The PDK used here is IHP SG13G2 with a modified .lib file: the timing, capacitance and power values were changed, while the .lef, .gds and wire RC files are unchanged. All results below are for the modified .lib, and differ from what the original PDK gives.

===== src/rtl/mapper_load_sequencer_if.sv =====
// Hypervisor write handshake into the mapper load sequencer.
// master = hypervisor side, slave = sequencer side.
interface mapper_load_sequencer_if;
  logic       hyp_wr_valid;
  logic       hyp_wr_ready;
  logic [1:0] hyp_wr_sel;
  logic       hyp_wr_map_sel;
  logic [7:0] hyp_wr_data;

  modport master (output hyp_wr_valid, hyp_wr_sel, hyp_wr_map_sel, hyp_wr_data,
                  input  hyp_wr_ready);
  modport slave  (input  hyp_wr_valid, hyp_wr_sel, hyp_wr_map_sel, hyp_wr_data,
                  output hyp_wr_ready);
endinterface


===== src/rtl/mapper_load_sequencer.sv =====
// Sequences CPU MAP loads and queued hypervisor writes into the 4510 user mapper.
// Optional MAPSEQ_COALESCE_EN: same-register pushes overwrite the queue tail.
module mapper_load_sequencer #(
  parameter int FIFO_DEPTH = 4,
  parameter int CNT_W      = 3
) (
  input  logic                   clk,
  input  logic                   reset,
  input  logic                   cpu_map_active_i,
  input  logic                   cpu_load_a_i,
  input  logic                   cpu_load_x_i,
  input  logic                   cpu_load_y_i,
  input  logic                   cpu_load_z_i,
  input  logic                   cpu_load_map_sel_i,
  input  logic [7:0]             cpu_data_i,
  mapper_load_sequencer_if.slave hyp,
  input  logic                   mapper_busy_i,
  output logic                   load_a_o,
  output logic                   load_x_o,
  output logic                   load_y_o,
  output logic                   load_z_o,
  output logic                   load_map_sel_o,
  output logic [7:0]             map_data_o,
  output logic                   cpu_hold_o,
  output logic [CNT_W-1:0]       fifo_count_o
);
  localparam int PTR_W = $clog2(FIFO_DEPTH);

  typedef struct packed {
    logic [1:0] sel;
    logic       map_sel;
    logic [7:0] data;
  } entry_t;

  typedef enum logic [1:0] {IDLE, CPU_MAP, DRAIN, WAIT_REFRESH} state_t;

  state_t           state_q, state_d;
  entry_t           mem_q [FIFO_DEPTH];
  logic [PTR_W-1:0] wr_ptr_q, rd_ptr_q, tail_idx;
  logic [CNT_W-1:0] count_q;
  logic             first_q, first_d;
  logic             zseen_q, zseen_d;
  logic             pend_vld_q;
  entry_t           pend_q, head, new_e;
  logic             full, pop, push, alloc, coal, tail_match;
  logic             cpu_path, cpu_any;

  assign head     = mem_q[rd_ptr_q];
  assign tail_idx = wr_ptr_q - PTR_W'(1);
  assign full     = (count_q == CNT_W'(FIFO_DEPTH));
  assign pop      = (state_q == DRAIN) && !cpu_map_active_i && (count_q != '0);
  assign new_e    = '{sel: hyp.hyp_wr_sel, map_sel: hyp.hyp_wr_map_sel, data: hyp.hyp_wr_data};

`ifdef MAPSEQ_COALESCE_EN
  entry_t tail;
  assign tail = mem_q[tail_idx];
  // Z writes trigger a refresh each, so they must never merge; the tail
  // is off-limits once it is the entry leaving this cycle.
  assign tail_match = (count_q != '0) && (new_e.sel == tail.sel) &&
                      (new_e.map_sel == tail.map_sel) && (new_e.sel != 2'd0) &&
                      !(pop && (count_q == CNT_W'(1)));
`else
  assign tail_match = 1'b0;
`endif

  assign hyp.hyp_wr_ready = !full || tail_match;
  assign push  = hyp.hyp_wr_valid && hyp.hyp_wr_ready;
  assign coal  = push && tail_match;
  assign alloc = push && !tail_match;

  always_ff @(posedge clk) begin
    if (alloc)     mem_q[wr_ptr_q]      <= new_e;
    else if (coal) mem_q[tail_idx].data <= new_e.data;
  end

  always_ff @(posedge clk) begin
    if (reset) begin
      state_q    <= IDLE;
      wr_ptr_q   <= '0;
      rd_ptr_q   <= '0;
      count_q    <= '0;
      first_q    <= 1'b0;
      zseen_q    <= 1'b0;
      pend_vld_q <= 1'b0;
      pend_q     <= '0;
    end else begin
      state_q    <= state_d;
      first_q    <= first_d;
      zseen_q    <= zseen_d;
      pend_vld_q <= pop;
      if (pop)   pend_q   <= head;
      if (alloc) wr_ptr_q <= wr_ptr_q + PTR_W'(1);
      if (pop)   rd_ptr_q <= rd_ptr_q + PTR_W'(1);
      count_q <= count_q + CNT_W'(alloc) - CNT_W'(pop);
    end
  end

  always_comb begin
    state_d = state_q;
    first_d = 1'b0;
    zseen_d = zseen_q;
    case (state_q)
      IDLE: begin
        zseen_d = 1'b0;
        if (cpu_map_active_i) begin
          state_d = CPU_MAP;
          zseen_d = cpu_load_z_i;
        end else if ((count_q != '0) && !mapper_busy_i) begin
          state_d = DRAIN;
        end
      end
      CPU_MAP: begin
        if (cpu_load_z_i) zseen_d = 1'b1;
        if (!cpu_map_active_i) begin
          if (zseen_q || cpu_load_z_i) begin
            state_d = WAIT_REFRESH;
            first_d = 1'b1;
          end else begin
            state_d = IDLE;
          end
        end
      end
      DRAIN: begin
        if (cpu_map_active_i) begin
          state_d = CPU_MAP;
          zseen_d = 1'b0;
        end else if (pop && (head.sel == 2'd0)) begin
          state_d = WAIT_REFRESH;
          first_d = 1'b1;
        end else if (count_q == '0) begin
          state_d = IDLE;
        end
      end
      WAIT_REFRESH: begin
        // busy only rises the cycle after load_z, so the first cycle cannot trust it
        if (!first_q && !mapper_busy_i) state_d = IDLE;
      end
      default: state_d = IDLE;
    endcase
  end

  assign cpu_path = (state_q == CPU_MAP) || ((state_q == IDLE) && cpu_map_active_i);
  assign cpu_any  = cpu_load_a_i | cpu_load_x_i | cpu_load_y_i | cpu_load_z_i;

  always_comb begin
    load_a_o       = 1'b0;
    load_x_o       = 1'b0;
    load_y_o       = 1'b0;
    load_z_o       = 1'b0;
    load_map_sel_o = 1'b0;
    map_data_o     = 8'h00;
    // a pending popped entry yields only to an actual CPU strobe
    if (cpu_path && (cpu_any || !pend_vld_q)) begin
      load_a_o       = cpu_load_a_i;
      load_x_o       = cpu_load_x_i;
      load_y_o       = cpu_load_y_i;
      load_z_o       = cpu_load_z_i;
      load_map_sel_o = cpu_load_map_sel_i;
      map_data_o     = cpu_data_i;
    end else if (pend_vld_q) begin
      load_a_o       = (pend_q.sel == 2'd3);
      load_x_o       = (pend_q.sel == 2'd2);
      load_y_o       = (pend_q.sel == 2'd1);
      load_z_o       = (pend_q.sel == 2'd0);
      load_map_sel_o = pend_q.map_sel;
      map_data_o     = pend_q.data;
    end
  end

  assign cpu_hold_o   = mapper_busy_i || (state_q == WAIT_REFRESH) || (state_q == DRAIN);
  assign fifo_count_o = count_q;
endmodule


===== src/flat_wrapper.sv =====
// flat-port wrapper written by rule: the top's interface ports become plain ports
module mapper_load_sequencer_flat 
#(
  parameter int FIFO_DEPTH = 4,
  parameter int CNT_W      = 3
)
  (clk, reset, cpu_map_active_i, cpu_load_a_i, cpu_load_x_i, cpu_load_y_i, cpu_load_z_i, cpu_load_map_sel_i, cpu_data_i, mapper_busy_i, load_a_o, load_x_o, load_y_o, load_z_o, load_map_sel_o, map_data_o, cpu_hold_o, fifo_count_o, hyp_hyp_wr_valid, hyp_hyp_wr_sel, hyp_hyp_wr_map_sel, hyp_hyp_wr_data, hyp_hyp_wr_ready);
  mapper_load_sequencer_if hyp_i ();
  input  logic clk;
  input  logic reset;
  input  logic cpu_map_active_i;
  input  logic cpu_load_a_i;
  input  logic cpu_load_x_i;
  input  logic cpu_load_y_i;
  input  logic cpu_load_z_i;
  input  logic cpu_load_map_sel_i;
  input  logic [7:0] cpu_data_i;
  input  logic mapper_busy_i;
  output logic load_a_o;
  output logic load_x_o;
  output logic load_y_o;
  output logic load_z_o;
  output logic load_map_sel_o;
  output logic [7:0] map_data_o;
  output logic cpu_hold_o;
  output logic [CNT_W-1:0] fifo_count_o;
  input wire logic [$bits(hyp_i.hyp_wr_valid)-1:0] hyp_hyp_wr_valid;
  input wire logic [$bits(hyp_i.hyp_wr_sel)-1:0] hyp_hyp_wr_sel;
  input wire logic [$bits(hyp_i.hyp_wr_map_sel)-1:0] hyp_hyp_wr_map_sel;
  input wire logic [$bits(hyp_i.hyp_wr_data)-1:0] hyp_hyp_wr_data;
  output wire logic [$bits(hyp_i.hyp_wr_ready)-1:0] hyp_hyp_wr_ready;
  assign hyp_i.hyp_wr_valid = hyp_hyp_wr_valid;
  assign hyp_i.hyp_wr_sel = hyp_hyp_wr_sel;
  assign hyp_i.hyp_wr_map_sel = hyp_hyp_wr_map_sel;
  assign hyp_i.hyp_wr_data = hyp_hyp_wr_data;
  assign hyp_hyp_wr_ready = hyp_i.hyp_wr_ready;
  mapper_load_sequencer #(.FIFO_DEPTH(FIFO_DEPTH), .CNT_W(CNT_W)) u_core (.clk(clk), .reset(reset), .cpu_map_active_i(cpu_map_active_i), .cpu_load_a_i(cpu_load_a_i), .cpu_load_x_i(cpu_load_x_i), .cpu_load_y_i(cpu_load_y_i), .cpu_load_z_i(cpu_load_z_i), .cpu_load_map_sel_i(cpu_load_map_sel_i), .cpu_data_i(cpu_data_i), .hyp(hyp_i), .mapper_busy_i(mapper_busy_i), .load_a_o(load_a_o), .load_x_o(load_x_o), .load_y_o(load_y_o), .load_z_o(load_z_o), .load_map_sel_o(load_map_sel_o), .map_data_o(map_data_o), .cpu_hold_o(cpu_hold_o), .fifo_count_o(fifo_count_o));
endmodule

===== config.mk =====
export PLATFORM = ihp-sg13g2
export DESIGN_NAME = mapper_load_sequencer_flat
export DESIGN_NICKNAME = d
export VERILOG_FILES = /design/src/rtl/mapper_load_sequencer_if.sv /design/src/rtl/mapper_load_sequencer.sv /design/src/flat_wrapper.sv
export SDC_FILE = /design/constraint.sdc
export NUM_CORES = 1
export LEC_CHECK = 0
export ABC_AREA = 1
export BUFFER_PORTS_ARGS = -buffer_cell sg13g2_buf_4
export CELL_PAD_IN_SITES_DETAIL_PLACEMENT = 1
export CELL_PAD_IN_SITES_GLOBAL_PLACEMENT = 1
export CORE_MARGIN = 25
export CORE_UTILIZATION = 46
export DETAILED_ROUTE_END_ITERATION = 8
export LIB_FILES = /design/modified/sg13g2_stdcell_typ_1p20V_25C.lib
export PLACE_DENSITY_LB_ADDON = 0.25
export SLEW_MARGIN = 0
export SYNTH_ARGS = -nofsm -noshare
export SYNTH_HDL_FRONTEND = slang
export SYNTH_SLANG_ARGS = --single-unit

===== constraint.sdc =====
create_clock -name clk -period 1 [get_ports clk]
set_clock_uncertainty 0.15 [all_clocks]
set_input_delay 0.2 -clock clk [delete_from_list [all_inputs] [get_ports clk]]
set_output_delay 0.2 -clock clk [all_outputs]
set_load 0.01 [all_outputs]

===== ihp-sg13g2_excerpts/config.mk =====
# Excerpt of ihp-sg13g2/config.mk
# A value set with ?= is a default, which the design's own settings replace.
export DONT_USE_CELLS += \
sg13g2_lgcp_1 \
sg13g2_sighold \
sg13g2_slgcp_1 \
sg13g2_dfrbp_2
export IO_PLACER_V ?= Metal2
export IO_PLACER_H ?= Metal3
export MIN_ROUTING_LAYER    ?= Metal2
export MAX_ROUTING_LAYER    ?= Metal5

===== ihp-sg13g2_excerpts/tech.lef =====
# Excerpt of ihp-sg13g2/lef/sg13g2_tech.lef
LAYER Metal2
  TYPE ROUTING ;
  DIRECTION VERTICAL ;
  PITCH 0.48 ;
  WIDTH 0.20 ;
END Metal2
LAYER Metal3
  TYPE ROUTING ;
  DIRECTION HORIZONTAL ;
  PITCH 0.42 ;
  WIDTH 0.20 ;
END Metal3
LAYER Metal4
  TYPE ROUTING ;
  DIRECTION VERTICAL ;
  PITCH 0.48 ;
  WIDTH 0.20 ;
END Metal4
LAYER Metal5
  TYPE ROUTING ;
  DIRECTION HORIZONTAL ;
  PITCH 0.42 ;
  WIDTH 0.20 ;
END Metal5
# Excerpt of ihp-sg13g2/lef/sg13g2_stdcell.lef
SITE CoreSite
  CLASS CORE ;
  SIZE 0.48 BY 3.78 ;
END CoreSite

===== ihp-sg13g2_excerpts/setRC.tcl =====
# Excerpt of ihp-sg13g2/setRC.tcl
# Resistance in kohm and capacitance in pF, per um of wire. Final timing uses extracted values instead.
set_layer_rc -layer Metal2 -resistance 2.53519E-03 -capacitance 1.69121E-04
set_layer_rc -layer Metal3 -resistance 1.54329E-03 -capacitance 1.82832E-04
set_layer_rc -layer Metal4 -resistance 6.31424E-04 -capacitance 1.66454E-04
set_layer_rc -layer Metal5 -resistance 6.84051E-04 -capacitance 8.57431E-05
set_wire_rc -signal -resistance 2.07259E-03 -capacitance 1.73072E-04
set_wire_rc -clock -resistance 2.48603E-03 -capacitance 1.44812E-04

===== ihp-sg13g2_excerpts/modified/cells.lib =====
/* modified .lib (not the original values) */
/* An excerpt, not the whole library; the values are the modified ones that the flow read. It holds,
   for a selection of cell families, the type with the most instances after synthesis of run 1. Some
   cells of the worst setup path after synthesis of run 1 are included. Delay tables are given for
   some arcs of that path, cut to the rows and columns near its slews and loads. Where several
   tables fit an arc's edges, the slowest sets its delay; tables that set no delay on this path are
   left out. The other tables are samples, cut to their first index points. Everything else is left
   out. */
/* /design/modified/sg13g2_stdcell_typ_1p20V_25C.lib (modified) */
library (sg13g2_stdcell_typ_1p20V_25C) {
  delay_model : table_lookup;
  capacitive_load_unit (1,pf);
  leakage_power_unit : "1pW";
  time_unit : "1ns";
  voltage_unit : "1V";
  input_threshold_pct_fall : 50;
  input_threshold_pct_rise : 50;
  nom_voltage : 1.2;
  output_threshold_pct_fall : 50;
  output_threshold_pct_rise : 50;
  slew_lower_threshold_pct_fall : 20;
  slew_lower_threshold_pct_rise : 20;
  slew_upper_threshold_pct_fall : 80;
  slew_upper_threshold_pct_rise : 80;
  power_lut_template (POWER_7x7ds1) {
    variable_1 : input_transition_time;
    variable_2 : total_output_net_capacitance;
  }
  lu_table_template (TIMING_DELAY_7x7ds1) {
    variable_1 : input_net_transition;
    variable_2 : total_output_net_capacitance;
  }
  power_lut_template (passive_POWER_7x1ds1) {
    variable_1 : input_transition_time;
  }
  cell (sg13g2_a21oi_1) {
    area : 9.072;
    cell_leakage_power : 128.214;
    pin (Y) {
      direction : "output";
      function : "!((A1*A2)+B1)";
      timing () {
        related_pin : "A1";
        timing_sense : negative_unate;
        timing_type : combinational;
        cell_rise (TIMING_DELAY_7x7ds1) {
          index_1 ("0.0186, 0.0966");
          index_2 ("0.001, 0.0234, 0.039");
          values ( \
            "0.0253315, 0.0964996, 0.145117", \
            "0.0392298, 0.114027, 0.162874" \
          );
        }
      }
      internal_power () {
        related_pin : "B1";
        rise_power (POWER_7x7ds1) {
          index_1 ("0.0186, 0.0966");
          index_2 ("0.001, 0.0234");
          values ( \
            "0.0044757, 0.0053687", \
            "0.00435707, 0.00487202" \
          );
        }
      }
    }
    pin (A1) {
      direction : "input";
      capacitance : 0.00232072;
    }
    pin (A2) {
      direction : "input";
      capacitance : 0.00234811;
    }
    pin (B1) {
      direction : "input";
      capacitance : 0.00221628;
    }
  }
  cell (sg13g2_and3_1) {
    area : 12.7008;
    cell_leakage_power : 187.727;
    pin (X) {
      direction : "output";
      function : "(A*B*C)";
      timing () {
        related_pin : "A";
        timing_sense : positive_unate;
        timing_type : combinational;
        cell_rise (TIMING_DELAY_7x7ds1) {
          index_1 ("0.0186, 0.0966, 0.174");
          index_2 ("0.001, 0.0234");
          values ( \
            "0.0629303, 0.115856", \
            "0.08519, 0.138473", \
            "0.101394, 0.155751" \
          );
        }
      }
    }
    pin (A) {
      direction : "input";
      capacitance : 0.00299215;
    }
    pin (B) {
      direction : "input";
      capacitance : 0.002967;
    }
    pin (C) {
      direction : "input";
      capacitance : 0.00297653;
    }
  }
  cell (sg13g2_buf_2) {
    area : 9.072;
    cell_leakage_power : 297.734;
    pin (X) {
      direction : "output";
      function : "A";
    }
    pin (A) {
      direction : "input";
      capacitance : 0.00204302;
    }
  }
  cell (sg13g2_buf_8) {
    area : 23.5872;
    pin (X) {
      direction : "output";
      function : "A";
      timing () {
        related_pin : "A";
        timing_sense : positive_unate;
        timing_type : combinational;
        cell_rise (TIMING_DELAY_7x7ds1) {
          index_1 ("0.0186, 0.0966");
          index_2 ("0.001, 0.1872");
          values ( \
            "0.0351984, 0.0810879", \
            "0.0590175, 0.105648" \
          );
        }
      }
    }
    pin (A) {
      direction : "input";
      capacitance : 0.00668131;
    }
  }
  cell (sg13g2_dfrbpq_1) {
    area : 48.9888;
    cell_leakage_power : 811.72;
    pin (Q) {
      direction : "output";
      function : "IQ";
      timing () {
        related_pin : "CLK";
        timing_sense : non_unate;
        timing_type : rising_edge;
        cell_rise (TIMING_DELAY_7x7ds1) {
          index_1 ("0.0186, 0.0966, 0.174");
          index_2 ("0.001, 0.0234, 0.039");
          values ( \
            "0.115671, 0.163951, 0.196005", \
            "0.143473, 0.192179, 0.224319", \
            "0.162468, 0.211085, 0.243217" \
          );
        }
      }
    }
    pin (CLK) {
      direction : "input";
      capacitance : 0.00285277;
      internal_power () {
        rise_power (passive_POWER_7x1ds1) {
          index_1 ("0.0186, 0.0966");
          values ( \
            "0.0223145, 0.0215342" \
          );
        }
      }
    }
    pin (D) {
      direction : "input";
      capacitance : 0.00146221;
    }
    pin (RESET_B) {
      direction : "input";
      capacitance : 0.00523926;
    }
    ff (IQ,IQN) {
      clear : "RESET_B'";
      clocked_on : "CLK";
      next_state : "D";
    }
  }
  cell (sg13g2_inv_1) {
    area : 5.4432;
    cell_leakage_power : 69.3035;
    pin (Y) {
      direction : "output";
      function : "!(A)";
    }
    pin (A) {
      direction : "input";
      capacitance : 0.00223661;
    }
  }
  cell (sg13g2_inv_4) {
    area : 10.8864;
    pin (Y) {
      direction : "output";
      function : "!(A)";
      timing () {
        related_pin : "A";
        timing_sense : negative_unate;
        timing_type : combinational;
        cell_rise (TIMING_DELAY_7x7ds1) {
          index_1 ("0.0186, 0.0966");
          index_2 ("0.001, 0.0936, 0.156");
          values ( \
            "0.0152061, 0.0768127, 0.116313", \
            "0.0282701, 0.11541, 0.156438" \
          );
        }
      }
    }
    pin (A) {
      direction : "input";
      capacitance : 0.00875246;
    }
  }
  cell (sg13g2_mux2_1) {
    area : 18.144;
    cell_leakage_power : 413.85;
    pin (X) {
      direction : "output";
      function : "(!S*A0)+(S*A1)";
      timing () {
        related_pin : "A0";
        timing_sense : positive_unate;
        timing_type : combinational;
        cell_rise (TIMING_DELAY_7x7ds1) {
          index_1 ("0.0186, 0.0966");
          index_2 ("0.001, 0.0234");
          values ( \
            "0.0427694, 0.0810001", \
            "0.0619949, 0.100406" \
          );
        }
      }
    }
    pin (A0) {
      direction : "input";
      capacitance : 0.00255811;
    }
    pin (A1) {
      direction : "input";
      capacitance : 0.00265384;
    }
    pin (S) {
      direction : "input";
      capacitance : 0.00464629;
    }
  }
  cell (sg13g2_nand2_1) {
    area : 7.2576;
    cell_leakage_power : 129.181;
    pin (Y) {
      direction : "output";
      function : "!(A*B)";
    }
    pin (A) {
      direction : "input";
      capacitance : 0.00300137;
    }
    pin (B) {
      direction : "input";
      capacitance : 0.00309724;
    }
  }
  cell (sg13g2_nand2b_1) {
    area : 9.072;
    pin (Y) {
      direction : "output";
      function : "!(!A_N*B)";
      timing () {
        related_pin : "A_N";
        timing_sense : positive_unate;
        timing_type : combinational;
        cell_fall (TIMING_DELAY_7x7ds1) {
          index_1 ("0.0186, 0.0966");
          index_2 ("0.001, 0.0234");
          values ( \
            "0.0413492, 0.104733", \
            "0.0626063, 0.126381" \
          );
        }
      }
    }
    pin (A_N) {
      direction : "input";
      capacitance : 0.00233187;
    }
    pin (B) {
      direction : "input";
      capacitance : 0.00314638;
    }
  }
  cell (sg13g2_nand3_1) {
    area : 9.072;
    pin (Y) {
      direction : "output";
      function : "!(A*B*C)";
      timing () {
        related_pin : "A";
        timing_sense : negative_unate;
        timing_type : combinational;
        cell_fall (TIMING_DELAY_7x7ds1) {
          index_1 ("0.0186, 0.0966");
          index_2 ("0.001, 0.0234");
          values ( \
            "0.0289935, 0.11896", \
            "0.0458176, 0.143273" \
          );
        }
      }
    }
    pin (A) {
      direction : "input";
      capacitance : 0.00299496;
    }
    pin (B) {
      direction : "input";
      capacitance : 0.00312987;
    }
    pin (C) {
      direction : "input";
      capacitance : 0.00309834;
    }
  }
  cell (sg13g2_nor2_1) {
    area : 7.2576;
    cell_leakage_power : 106.142;
    pin (Y) {
      direction : "output";
      function : "!(A+B)";
    }
    pin (A) {
      direction : "input";
      capacitance : 0.0026758;
    }
    pin (B) {
      direction : "input";
      capacitance : 0.00256877;
    }
  }
  cell (sg13g2_nor2b_2) {
    area : 12.7008;
    pin (Y) {
      direction : "output";
      function : "!(A+!B_N)";
      timing () {
        related_pin : "A";
        timing_sense : negative_unate;
        timing_type : combinational;
        cell_fall (TIMING_DELAY_7x7ds1) {
          index_1 ("0.0186, 0.0966");
          index_2 ("0.001, 0.0468, 0.078");
          values ( \
            "0.0110287, 0.0419165, 0.0617601", \
            "0.0216125, 0.0673266, 0.0887843" \
          );
        }
      }
    }
    pin (A) {
      direction : "input";
      capacitance : 0.00499105;
    }
    pin (B_N) {
      direction : "input";
      capacitance : 0.00235881;
    }
  }
  cell (sg13g2_nor4_1) {
    area : 10.8864;
    pin (Y) {
      direction : "output";
      function : "!(A+B+C+D)";
      timing () {
        related_pin : "D";
        timing_sense : negative_unate;
        timing_type : combinational;
        cell_rise (TIMING_DELAY_7x7ds1) {
          index_1 ("0.0186, 0.0966, 0.174");
          index_2 ("0.001, 0.0234, 0.039");
          values ( \
            "0.0392053, 0.187376, 0.288251", \
            "0.0526572, 0.201388, 0.302734", \
            "0.0631054, 0.216294, 0.317554" \
          );
        }
      }
    }
    pin (A) {
      direction : "input";
      capacitance : 0.00262834;
    }
    pin (B) {
      direction : "input";
      capacitance : 0.00264264;
    }
    pin (C) {
      direction : "input";
      capacitance : 0.00261565;
    }
    pin (D) {
      direction : "input";
      capacitance : 0.00249268;
    }
  }
  cell (sg13g2_o21ai_1) {
    area : 9.072;
    cell_leakage_power : 148.169;
    pin (Y) {
      direction : "output";
      function : "!((A1+A2)*B1)";
      timing () {
        related_pin : "B1";
        timing_sense : negative_unate;
        timing_type : combinational;
        when : "(!A1 * A2)";
        cell_rise (TIMING_DELAY_7x7ds1) {
          index_1 ("0.0186, 0.0966, 0.174");
          index_2 ("0.001, 0.0234");
          values ( \
            "0.0136299, 0.0540088", \
            "0.0259958, 0.0765731", \
            "0.0325064, 0.095394" \
          );
        }
      }
      internal_power () {
        related_pin : "B1";
        rise_power (POWER_7x7ds1) {
          index_1 ("0.0186, 0.0966, 0.174");
          index_2 ("0.001, 0.0234");
          values ( \
            "0.00226124, 0.00294696", \
            "0.00205646, 0.00263182", \
            "0.00225444, 0.00243867" \
          );
        }
      }
    }
    pin (A1) {
      direction : "input";
      capacitance : 0.00259609;
    }
    pin (A2) {
      direction : "input";
      capacitance : 0.00257226;
    }
    pin (B1) {
      direction : "input";
      capacitance : 0.00247142;
    }
  }
  cell (sg13g2_tiehi) {
    area : 7.2576;
    cell_leakage_power : 138.197;
    pin (L_HI) {
      direction : "output";
      function : "1";
    }
  }
  cell (sg13g2_xor2_1) {
    area : 14.5152;
    cell_leakage_power : 258.744;
    pin (X) {
      direction : "output";
      function : "(A^B)";
      timing () {
        related_pin : "A";
        timing_sense : non_unate;
        timing_type : combinational;
        cell_rise (TIMING_DELAY_7x7ds1) {
          index_1 ("0.0186, 0.0966");
          index_2 ("0.001, 0.0234");
          values ( \
            "0.0481555, 0.156347", \
            "0.0716185, 0.183489" \
          );
        }
      }
    }
    pin (A) {
      direction : "input";
      capacitance : 0.00672197;
    }
    pin (B) {
      direction : "input";
      capacitance : 0.00600866;
    }
  }
}

# results with the modified .lib
; Word level (Yosys, flattened, before mapping)
; Memory sizes are Yosys's and may differ from the RTL's. A register that Yosys moved wholly into a read port is not among the register bits.
; Cells that the tools add are included.
[word_totals]
n_memories = 1
ram_bits = 44
register_bits = 23
[op_classes]
n_addsub = 4
bitwise = 3
n_mux = 34
eq_ne = 13
n_reduce_logical = 26
[memory_table]
columns = memory, depth, word_bits, read_ports, rd_clocked_by_memory_dff, wr, line_no
row1 = u_core.mem_q, 4, 11, 1, 1, 1, mapper_load_sequencer.sv:38  ; entry_t mem_q [FIFO_DEPTH];
[ops]
columns = operator, n
row1 = 2-to-1 mux 2 bit, 10
row2 = 2-to-1 mux 1 bit, 19
row3 = 2-to-1 mux 8 bit, 2
row4 = "equality test 2 bit, second input constant", 4
row5 = logical AND 1 bit, 8
row6 = one-hot mux 2 bit (4 select lines), 1
row7 = logical NOT 2 bit, 3
row8 = "inequality test 2 bit, second input constant", 3
row9 = nonzero test 3 bit, 2
row10 = logical NOT 1 bit, 5
row11 = logical OR 1 bit, 5
row12 = "adder 2 x 1 -> 2 bit, second input constant", 2
row13 = "equality test 2 x 1 -> 1 bit, second input constant", 2
row14 = "inequality test 4 x 2 -> 1 bit, second input constant", 1
row15 = AND reduction 4 bit, 1
row16 = adder 3 x 1 -> 3 bit, 1
row17 = "equality test 3 bit, second input constant", 1
row18 = logical NOT 3 bit, 1
row19 = "inequality test 3 x 2 -> 1 bit, second input constant", 1
row20 = bitwise OR 1 bit, 3
row21 = one-hot mux 1 bit (3 select lines), 1
row22 = AND reduction 3 bit, 1
row23 = subtractor 3 x 1 -> 3 bit, 1
row24 = "inequality test 2 x 1 -> 1 bit, second input constant", 1
row25 = one-hot mux 1 bit (2 select lines), 1

; Depth between registers and ports, before layout
; Gate-level depths: netlist of run 1.
[depth]
ltp_word = 7
mapped_depth = 10

; Worst setup path after synthesis of run 1
; OpenSTA, ideal clock, no wires.
[synth_timing]
kind = input port to output port
startpoint = input cpu_load_z_i
endpoint = output map_data_o[6]
setup_slack_ns = 0.152
arrival_ns = 0.498
cell_stages = 7
path_buffers = 1
path_cell_list = nand2b_1 -> nor4_1 -> nor2b_2 -> inv_4 -> buf_8 -> nand3_1 -> o21ai_1
[synth_between]
elab_chain_cells = 4
[synth_rtl]
columns = element, line_no
row1 = "start, declared", flat_wrapper.sv:15  ; input logic cpu_load_z_i;
row2 = bitwise OR 1 bit, mapper_load_sequencer.sv:143  ; assign cpu_any = cpu_load_a_i | cpu_load_x_i | cpu_load_y_i | cpu_load_z_i;
row3 = logical OR 1 bit, mapper_load_sequencer.sv:153  ; if (cpu_path && (cpu_any || !pend_vld_q)) begin
row4 = logical AND 1 bit, mapper_load_sequencer.sv:153
row5 = 2-to-1 mux 8 bit, mapper_load_sequencer.sv:153
row6 = "end, declared", flat_wrapper.sv:24  ; output logic [7:0] map_data_o;
; Every way passes these cells.

; Worst setup path after layout of run 1
[layout_timing]
startpoint = register u_core.state_q[0]
endpoint = output map_data_o[5]
[layout_between]
elab_chain_cells = 5
elab_cells_between_ends = 6
classes_between = eq/ne: 1 / mux: 1 / reduce/logical: 4
[layout_rtl]
columns = element, line_no
row1 = "start, declared", mapper_load_sequencer.sv:37  ; state_t state_q, state_d;
row2 = "start signal, assigned", mapper_load_sequencer.sv:87  ; state_q <= state_d;
row3 = logical NOT 2 bit, mapper_load_sequencer.sv:142  ; assign cpu_path = (state_q == CPU_MAP) || ((state_q == IDLE) && cpu_map_active_i);
row4 = logical AND 1 bit, mapper_load_sequencer.sv:142
row5 = logical OR 1 bit (*), mapper_load_sequencer.sv:142
row6 = logical AND 1 bit (*), mapper_load_sequencer.sv:153
row7 = 2-to-1 mux 8 bit (*), mapper_load_sequencer.sv:153
; Mark *: on every way between the ends. The rest lies on a longest branch, timed or not.

; Use of the excerpt's cells after synthesis of run 1
[synth_cells_by_type]
columns = cell, n, area_um2
row1 = a21oi_1, 72, 653.2
row2 = dfrbpq_1, 69, 3380.2
row3 = o21ai_1, 57, 517.1
row4 = nor2_1, 53, 384.7
row5 = inv_1, 44, 239.5
row6 = nand2_1, 26, 188.7
row7 = nand3_1, 13, 117.9
row8 = buf_2, 10, 90.7
row9 = mux2_1, 9, 163.3
row10 = buf_8, 4, 94.3
row11 = nor2b_2, 2, 25.4
row12 = inv_4, 2, 21.8
row13 = nand2b_1, 2, 18.1
row14 = xor2_1, 1, 14.5
row15 = and3_1, 1, 12.7
row16 = nor4_1, 1, 10.9
row17 = tiehi, 1, 7.3
row18 = types not in the excerpt (11), 33, 375.5
row19 = total, 400, 6315.9

; Slew, load and delay along the worst setup path after synthesis of run 1
; OpenSTA, ideal clock, no wires.
[synth_launch]
kind = input port to output port
input_arrival_ns = 0.2000
[synth_arcs]
columns = cell, arc, edges, input_slew_ns, load_pF, arc_delay_ns, out_arrival_ns
row1 = nand2b_1, A_N->Y, fall->fall, 0.0000, 0.0024, 0.0403, 0.2403
row2 = nor4_1, D->Y, fall->rise, 0.0217, 0.0051, 0.0670, 0.3073
row3 = nor2b_2, A->Y, rise->fall, 0.0811, 0.0214, 0.0385, 0.3458
row4 = inv_4, A->Y, fall->rise, 0.0285, 0.0310, 0.0379, 0.3837
row5 = buf_8, A->X, rise->rise, 0.0368, 0.0275, 0.0473, 0.4310
row6 = nand3_1, A->Y, rise->fall, 0.0176, 0.0024, 0.0344, 0.4655
row7 = o21ai_1, B1->Y, fall->rise, 0.0310, 0.0100, 0.0325, 0.4979
[synth_path_end]
arrival_ns = 0.4979
t_required_ns = 0.6500
setup_slack_ns = 0.1521

# results with the modified .lib
==> results.toml, run 1 <==
[routing]
first_pass_iters = 4
via_per_inst = 5.405
drt-wirelength-per-cell_um = 23.42
drc = 0
route.metal3.wl_um = 5385
drt_iter0_markers = 158
drtAntennaViolNets = 0
wl_metal2_um = 7978
vias = 3097
routed_wl_um = 13420
routed-wl-metal4_um = 57
top_layer_used = "Metal4"

[sta]
slew_headroom = 0.9566
holdWs_ps = 8.106
max_freq_mhz = 966.6
final_hold_viol_count = 0
fin_crit_sh = 1.035
setup_tns_ps = -91.44
drv_fanout = 1
min_period_ps = 1035
setup_ws_ps = -34.60
setup_viol = 8
rsz0062_at_grt = "true"
finalMaxSlewViolations = 0
tightest_slew_ps = 108.8

[power_and_ir_drop]
internal_power_mw = 13.68
peakVddDrop_mv = 19.00
power.leakage_nw = 609.5
power.density_nw_per_um2 = 1951
switching_share = 0.1454
pwr-share-clk = 0.156
p_sw_mw = 2.327
seq_power_share = 0.674
pwr-share-comb = 0.171

[synth]
syn_area_um2 = 6316
synth_top_cell_area_share = 0.5352
synth_comb_area_leader = "compound AO/OA/AOI/OAI gates"
yosysUniqueCellTypes = 28
synth_flop_cell = "dfrbpq_1"
ys_top_cells_by_area = "dfrbpq_1, a21oi_1, o21ai_1, nor2_1, inv_1"
synth_top_cell_by_area = "dfrbpq_1"
ys_ff_latch = 69
syn_avg_cell_area_um2 = 15.79
synth_most_common_cell = "a21oi_1"
synth-simple-area-share = 0.1546
syn_inst = 400
synth_compound_area_frac = 0.1939
synth_warnings = 1
synth_common_cells = "a21oi_1, dfrbpq_1, o21ai_1"
muxShareOfSynthArea = 0.02585
synth_xor_area_frac = 0.002298
yosysSeqAreaShare = 0.5352

[global_routing]
grt_start_max_net_pins = 17
grt_usage = 0.06606
antenna_found_initial = 0
overflow = 0
grt_pass1_wl_um = 21310
grt_pass1_vias = 3287

[clocking]
cts_root_buf = "buf_4"
cts_buffers = 17
cts_tree = "built"
cts.clk_slew.worst_paths_ps = 20
clock_path_buffers = 2
clk_latency_ps = 180
h-tree-depth = 4
clkSinkCount = 69

[final_layout]
drive_above_1_share = 0.1728
nNetsFinal = 593
area.growth.synth_to_final_pct = 29.85
diodes = 0
final_cells = 573
final_util = 0.6200
fillers = 936

[outcome]
violations = "max-fanout violations, negative setup slack"
outcome = "finished with violations"

[worst_setup_path]
max_stage_delay_ps = 140
critPathMaxFanout = 8
r2r_cells = 8
end_kind = "output pin"
worst-setup-path-type = "reg -> out"
arrival_ps = 680
crit_chain = "nor2_2 -> nor2_2 -> nor2b_2 -> inv_4 -> buf_8 -> buf_1 -> o21ai_1 -> buf_4"
cpMostUsedCell = "nor2_2"
r2r_end = "u_core.rd_ptr_q[1]"
worstPathRequired_ps = 650
start_kind = "flip-flop"
slowest_stage = "dfrbpq_1"
r2r-start = "u_core.state_q[0]"
r2r_setup_slack_ps = 110

[hold_path]
min_from = "hyp_hyp_wr_sel[0]"
hp-class = "in -> reg"
min_path_cells = 3
holdPathEnd = "u_core.mem_q[0][9]"

[placement]
dp.final_hpwl_um = 9959
routabilityCongestion = 0.5421
dp.cells = 530
portBuffers = 46

[die]
die_h_um = 167.2
core_um2 = 13230
die_x_um = 167.2
start_util = 0.4775
io-pin-count = 47
std_cell_rows = 30
tapCellCount = 0
dieArea_um2 = 27950

[job]
cap_violations = 0
-- cell usage in the layout, fill, tap and decap left out, types with 2 or more instances in the layout --
cell type and instances:
a21oi_1 72, tiehi 69, dfrbpq_1 68, buf_4 58, o21ai_1 57, nor2_1 53, inv_1 44, buf_1 43
nand2_1 26, buf_8 18, nand3_1 13, mux2_1 9, nor3_1 7, nor2_2 5, nor2b_1 5, a21oi_2 3
inv_2 3, dlygate4sd3_1 3, nand2b_1 2, nor2b_2 2, inv_4 2, nand2_2 2, nor3_2 2, buf_2 2
-- worst max-delay path by stage --
stage	from	endpoint	depth (start not counted)
final	u_core.state_q[0]	map_data_o[5]	8
after global routing	u_core.state_q[0]	map_data_o[6]	8
after CTS	u_core.pend_vld_q	map_data_o[5]	8
after detailed placement	cpu_load_z_i	map_data_o[5]	9
after global placement	cpu_load_z_i	map_data_o[6]	9
after floorplan	cpu_load_z_i	map_data_o[6]	7
-- stage by stage --
step	total power, mW	area, um^2	setup slack [ps]
6_report	16.00	8201	-34.60
5_1_grt	16.55	8201	-84.02
4_1_cts	15.93	8129	-5.678
3_5_place_dp	13.30	7468	7.129
3_3_place_gp	13.14	7468	47.44
2_1_floorplan	12.54	6809	152.1
-- registers in the layout, indices dropped and copies added, names as in the netlist, 2 cells and up, named ones only --
| name | cells |
|---|---|
| u_core.pend_q | 11 |
| u_core.rd_ptr_q | 2 |
| u_core.fifo_count_o | 3 |
| u_core.mem_q | 44 |
| u_core.state_q | 2 |
| u_core.wr_ptr_q | 2 |
-- power groups by stage --
stage	registers, mW	clock network, mW	logic, mW
5_1_grt	10.9	2.66	3.03
2_1_floorplan	10.7	0	1.84
6_report	10.8	2.49	2.73
4_1_cts	10.8	2.52	2.61
3_3_place_gp	10.8	0	2.37
3_5_place_dp	10.8	0	2.49
-- routing by layer --
layer   global-route usage  vias up
Metal1                   -     1653
Metal2              0.1792     1428
Metal3             0.09472       16
Metal4                   0        0
Metal5                   0        -
-- logic make-up after synthesis --
logic type      after synthesis
flops                        69
simple gates                119
xor+xnor                      1
other cells                   1
buf+inv                      68
mux                           9
compound gates              133
-- critical path: cells and delay by family (launching register included) --
family	cells	cell delay, ps
flip-flops	1	140
buffers and inverters	4	200
AND/OR/NAND/NOR	3	130
AO/OA/AOI/OAI	1	60
-- cell type report --
class / count / area (um^2) / area share
multi-input combinational: 262 / 2390 / 0.2914
tie: 69 / 500.8 / 0.06106
inverter: 49 / 283.0 / 0.03451
timing repair buffer: 96 / 1094 / 0.1334
clock buffer: 28 / 551.6 / 0.06726
sequential: 69 / 3382 / 0.4124
-- timing repair --
| item | in CTS | in global routing |
|---|---|---|
| pin swaps | 0 | 2 |
| endpoints found under the setup margin | 9 | 13 |
| setup buffers | 4 | 9 |
| hold buffers | 3 | 0 |
| endpoints found under the hold margin | 7 | 0 |
| gates resized for setup | 5 | 2 |
Power figures use the tool's default switching activity.
==> inputs of run 2 (changes only) <==
- CORE_UTILIZATION: 46 -> 49
- CTS_CLUSTER_SIZE: default -> 4
- clock period: 1 -> 1.3 ns (I/O delays scaled with it)
# results with the modified .lib
==> results.toml, run 2 (synthesized netlist as in run 1, its figures left out) <==
[die]
die_x_um = 163.5
start_util = 0.5108
io-pin-count = 47
tapCellCount = 0
core_um2 = 12370
std_cell_rows = 29
die_h_um = 163.5
dieArea_um2 = 26740

[clocking]
cts_hold_buf = 0
h-tree-depth = 4
cts_buffers = 17
cts.clk_slew.worst_paths_ps = 20
cts_tree = "built"
clkSinkCount = 69
postCtsSetupRepairBufs = 0
cts_root_buf = "buf_4"
cts_resized = 0
clk_latency_ps = 180
clock_path_buffers = 2

[global_routing]
grt_pass1_wl_um = 21610
grt_usage = 0.07201
antenna_found_initial = 0
grt_start_max_net_pins = 17
grt_pass1_vias = 3248
overflow = 0

[power_and_ir_drop]
power.density_nw_per_um2 = 1520
total_power_mw = 12.15
power.leakage_nw = 528.0
peakVddDrop_mv = 9.514

[worst_setup_path]
arrival_ps = 800
end_kind = "output pin"
r2r_setup_slack_ps = 350
max_stage_delay_ps = 190
start_kind = "flip-flop"
r2r_cells = 10
cpMostUsedCell = "nor2_2"
worstPathRequired_ps = 890
critPathMaxFanout = 8
crit_chain = "nor2_2 -> nor2_2 -> nor2b_2 -> inv_4 -> buf_1 -> o21ai_1 -> buf_4"
worst-setup-path-type = "reg -> out"
slowest_stage = "dfrbpq_1"
r2r_end = "u_core.state_q[0]"

[routing]
drt-wirelength-per-cell_um = 24.00
wl_metal2_um = 7780
drt_iter0_markers = 163
drc = 0
route.metal3.wl_um = 5332
routed_wl_um = 13320
via_per_inst = 5.539
first_pass_iters = 4
drtAntennaViolNets = 0
routed-wl-metal4_um = 210
vias = 3074

[hold_path]
holdPathEnd = "u_core.zseen_q"
hp-class = "in -> reg"
min_path_cells = 2
min_from = "reset"

[final_layout]
largest_reg_flops = 44
area.growth.synth_to_final_pct = 26.57
drive_above_1_share = 0.1676
final_cell_mix = "a21oi_1, dfrbpq_1, tiehi"
final_common_cell = "a21oi_1"
nNetsFinal = 575
top_register = "u_core.mem_q"
diodes = 0

[sta]
finalMaxSlewViolations = 0
fin_crit_sh = 0.9304
min_period_ps = 1210
rsz0062_at_grt = "false"
drv_fanout = 1
final_hold_viol_count = 0
max_freq_mhz = 826.7
tightest_slew_ps = 200.8
slew_headroom = 0.9199
setup_tns_ps = 0
setup_viol = 0

[outcome]
violations = "max-fanout violations"
outcome = "finished with violations"

[placement]
dp.final_hpwl_um = 9965
routabilityCongestion = 0.5318
portBuffers = 46

[job]
cap_violations = 0
## run 2: cell count changes in the layout (fill, tap and decap cells not counted), sizes merged
cell,before,now
buf,121,106
dlygate4sd3,3,0
## run 2: layer usage
layer,vias up,track usage,part of all wire
Metal3,44,0.1022,0.40
Metal1,1617,-,-
Metal5,-,0,0
Metal2,1413,0.1962,0.58
Metal4,0,0.0006841,0.016
## run 2: worst max path at each step
stage                 startpoint             to  slack [ps]  depth (start not counted)
4_1_cts        u_core.state_q[0]  map_data_o[4]          90                          7
3_5_place_dp        cpu_load_z_i  map_data_o[4]         170                          9
5_1_grt        u_core.pend_vld_q  map_data_o[3]          10                          8
6_report       u_core.state_q[0]  map_data_o[4]          90                          7
3_3_place_gp        cpu_load_z_i  map_data_o[3]         190                          9
2_1_floorplan       cpu_load_z_i  map_data_o[6]         330                          7
## run 2: layout make-up
type	count	area [um^2]
timing repair buffer	78	899.9
sequential	69	3380
multi-input combinational	262	2379
fill	824	4371
inverter	49	283.0
clock buffer	28	551.6
tie	69	500.8
## run 2: worst max-delay path, delay by kind of cell (launching register included)
family / cells / cell delay, ps
AOI/OAI and AO/OA: 1 / 60
buffers and inverters: 3 / 170
DFF: 1 / 190
and+or+nand+nor: 3 / 190
## run 2: metrics by stage
step,instances,utilization,setup slack [ps],hold WS (ps),cell area (um^2)
2_1_floorplan,468,-,332.1,27.14,6809
3_3_place_gp,527,0.6019,191.0,34.34,7443
3_5_place_dp,527,0.6019,172.5,38.44,7443
4_1_cts,555,0.6465,87.56,15.27,7994
5_1_grt,555,0.6465,11.83,6.330,7994
6_report,555,0.6465,90.44,23.81,7994
## run 2: power breakdown
group          switching (mW)  internal (mW)
clock                   0.581           1.34
combinational           0.877           1.02
sequential              0.319           8.01
total                    1.78           10.4
==> inputs of run 3 (changes only) <==
- CORE_UTILIZATION: 49 -> 50
- CTS_BUF_LIST: default -> sg13g2_buf_8
# results with the modified .lib
==> results.toml, run 3 (synthesized netlist as in run 1, its figures left out) <==
[clocking]
cts_tree = "built"
cts_hold_buf = 0
postCtsSetupRepairBufs = 0
clk_latency_ps = 120
h-tree-depth = 4
cts.clk_slew.worst_paths_ps = 20
clock_path_buffers = 2
cts_resized = 0
clkSinkCount = 69
cts_root_buf = "buf_8"
cts_buffers = 17

[power_and_ir_drop]
p_sw_mw = 1.743
switching_share = 0.1470
power.density_nw_per_um2 = 1501
internal_power_mw = 10.11
pwr-share-clk = 0.139
seq_power_share = 0.702
pwr-share-comb = 0.159
peakVddDrop_mv = 18.12
power.leakage_nw = 521.2

[die]
std_cell_rows = 29
die_x_um = 162.4
io-pin-count = 47
core_um2 = 12260
tapCellCount = 0
start_util = 0.5152
die_h_um = 162.4
dieArea_um2 = 26370

[routing]
top_layer_used = "Metal4"
routed_wl_um = 12890
route.metal3.wl_um = 5224
via_per_inst = 5.455
drtAntennaViolNets = 0
drt-wirelength-per-cell_um = 23.27
first_pass_iters = 4
wl_metal2_um = 7480
drt_iter0_markers = 138
vias = 3022
routed-wl-metal4_um = 186
drc = 0

[worst_setup_path]
start_kind = "flip-flop"
crit_chain = "nor2_2 -> nor2_2 -> nor2b_2 -> inv_4 -> buf_1 -> o21ai_1 -> buf_4"
worstPathRequired_ps = 890
slowest_stage = "dfrbpq_1"
end_kind = "output pin"
cpMostUsedCell = "nor2_2"
worst-setup-path-type = "reg -> out"
arrival_ps = 750
crit_family = "simple AND/OR/NAND/NOR gates"
critPathMaxFanout = 8
r2r-start = "u_core.state_q[1]"
max_stage_delay_ps = 190
cp.buffers_inverters = 3
startpoint = "u_core.state_q[0]"

[placement]
portBuffers = 46
dp.final_hpwl_um = 9980
dp.cells = 526
routabilityCongestion = 0.5382

[sta]
tightest_slew_ps = 179.7
drv_fanout = 1
setup_tns_ps = 0
holdWs_ps = 41.04
rsz0062_at_grt = "false"
min_period_ps = 1156
max_freq_mhz = 864.7
slew_headroom = 0.9283
finalMaxSlewViolations = 0
setup_viol = 0
final_hold_viol_count = 0
fin_crit_sh = 0.8896

[global_routing]
grt_pass1_wl_um = 20850
overflow = 0
antenna_found_initial = 0
grt_usage = 0.07024
grt_pass1_vias = 3248
grt_start_max_net_pins = 17

[outcome]
violations = "max-fanout violations"
outcome = "finished with violations"

[final_layout]
final_common_cell = "a21oi_1"
drive_above_1_share = 0.1480
final_cell_mix = "a21oi_1, dfrbpq_1, tiehi"
area.growth.synth_to_final_pct = 25.02
top_register = "u_core.mem_q"
nNetsFinal = 574
final_cells = 554
diodes = 0
largest_reg_flops = 44

[hold_path]
hp-class = "reg -> reg"
min_from = "u_core.mem_q[1][5]"

[job]
cap_violations = 0
[run 3: cell types whose count changed in the layout (fill, tap and decap cells not counted), sizes merged]
cell	previous run	this run
buf	106	94
inv	49	60
[run 3: per-stage QoR]
step | setup slack, ps | util | instance area (um^2) | total power, mW
3_5_place_dp | 163.3 | 0.6065 | 7435 | 10.21
6_report | 143.5 | 0.6441 | 7896 | 11.86
4_1_cts | 137.1 | 0.6441 | 7896 | 11.89
5_1_grt | 73.34 | 0.6441 | 7896 | 12.26
2_1_floorplan | 332.1 | - | 6809 | 9.647
3_3_place_gp | 202.5 | 0.6065 | 7435 | 10.07
[run 3: power by group through the flow]
stage | clock network (mW) | registers, mW | logic (mW)
2_1_floorplan | 0 | 8.23 | 1.42
6_report | 1.65 | 8.32 | 1.89
3_3_place_gp | 0 | 8.30 | 1.77
3_5_place_dp | 0 | 8.34 | 1.87
5_1_grt | 1.77 | 8.38 | 2.12
4_1_cts | 1.67 | 8.32 | 1.90
[run 3: final cells by class]
type | instances | area, um^2
fill | 831 | 4364
clock buffer | 17 | 401.0
multi-input combinational | 262 | 2379
clock inverter | 11 | 59.88
inverter | 49 | 283.0
tie | 69 | 500.8
timing repair buffer | 77 | 892.7
sequential | 69 | 3380
[run 3: worst paths after layout]
| path | end | slack [ps] | cells past startpoint |
|---|---|---|---|
| worst max-delay path | map_data_o[4] | 140 | 7 |
| worst min-delay path | u_core.mem_q[1][5] | 40 | 2 |
| worst max register to register | u_core.pend_q[5] | 400 | 8 |
| worst min register to register | u_core.mem_q[1][5] | 40 | 2 |
[run 3: layer usage]
layer / track usage / vias to the layer above
Metal1: - / 1612
Metal4: 0 / 0
Metal2: 0.1922 / 1370
Metal5: 0 / -
Metal3: 0.09949 / 40
[run 3: worst min-delay path: cells and delay by family, from the launching register on]
kind	cells	cell delay, ps
flip-flops	1	120
AND/OR/NAND/NOR	1	20
AO/OA/AOI/OAI	1	20
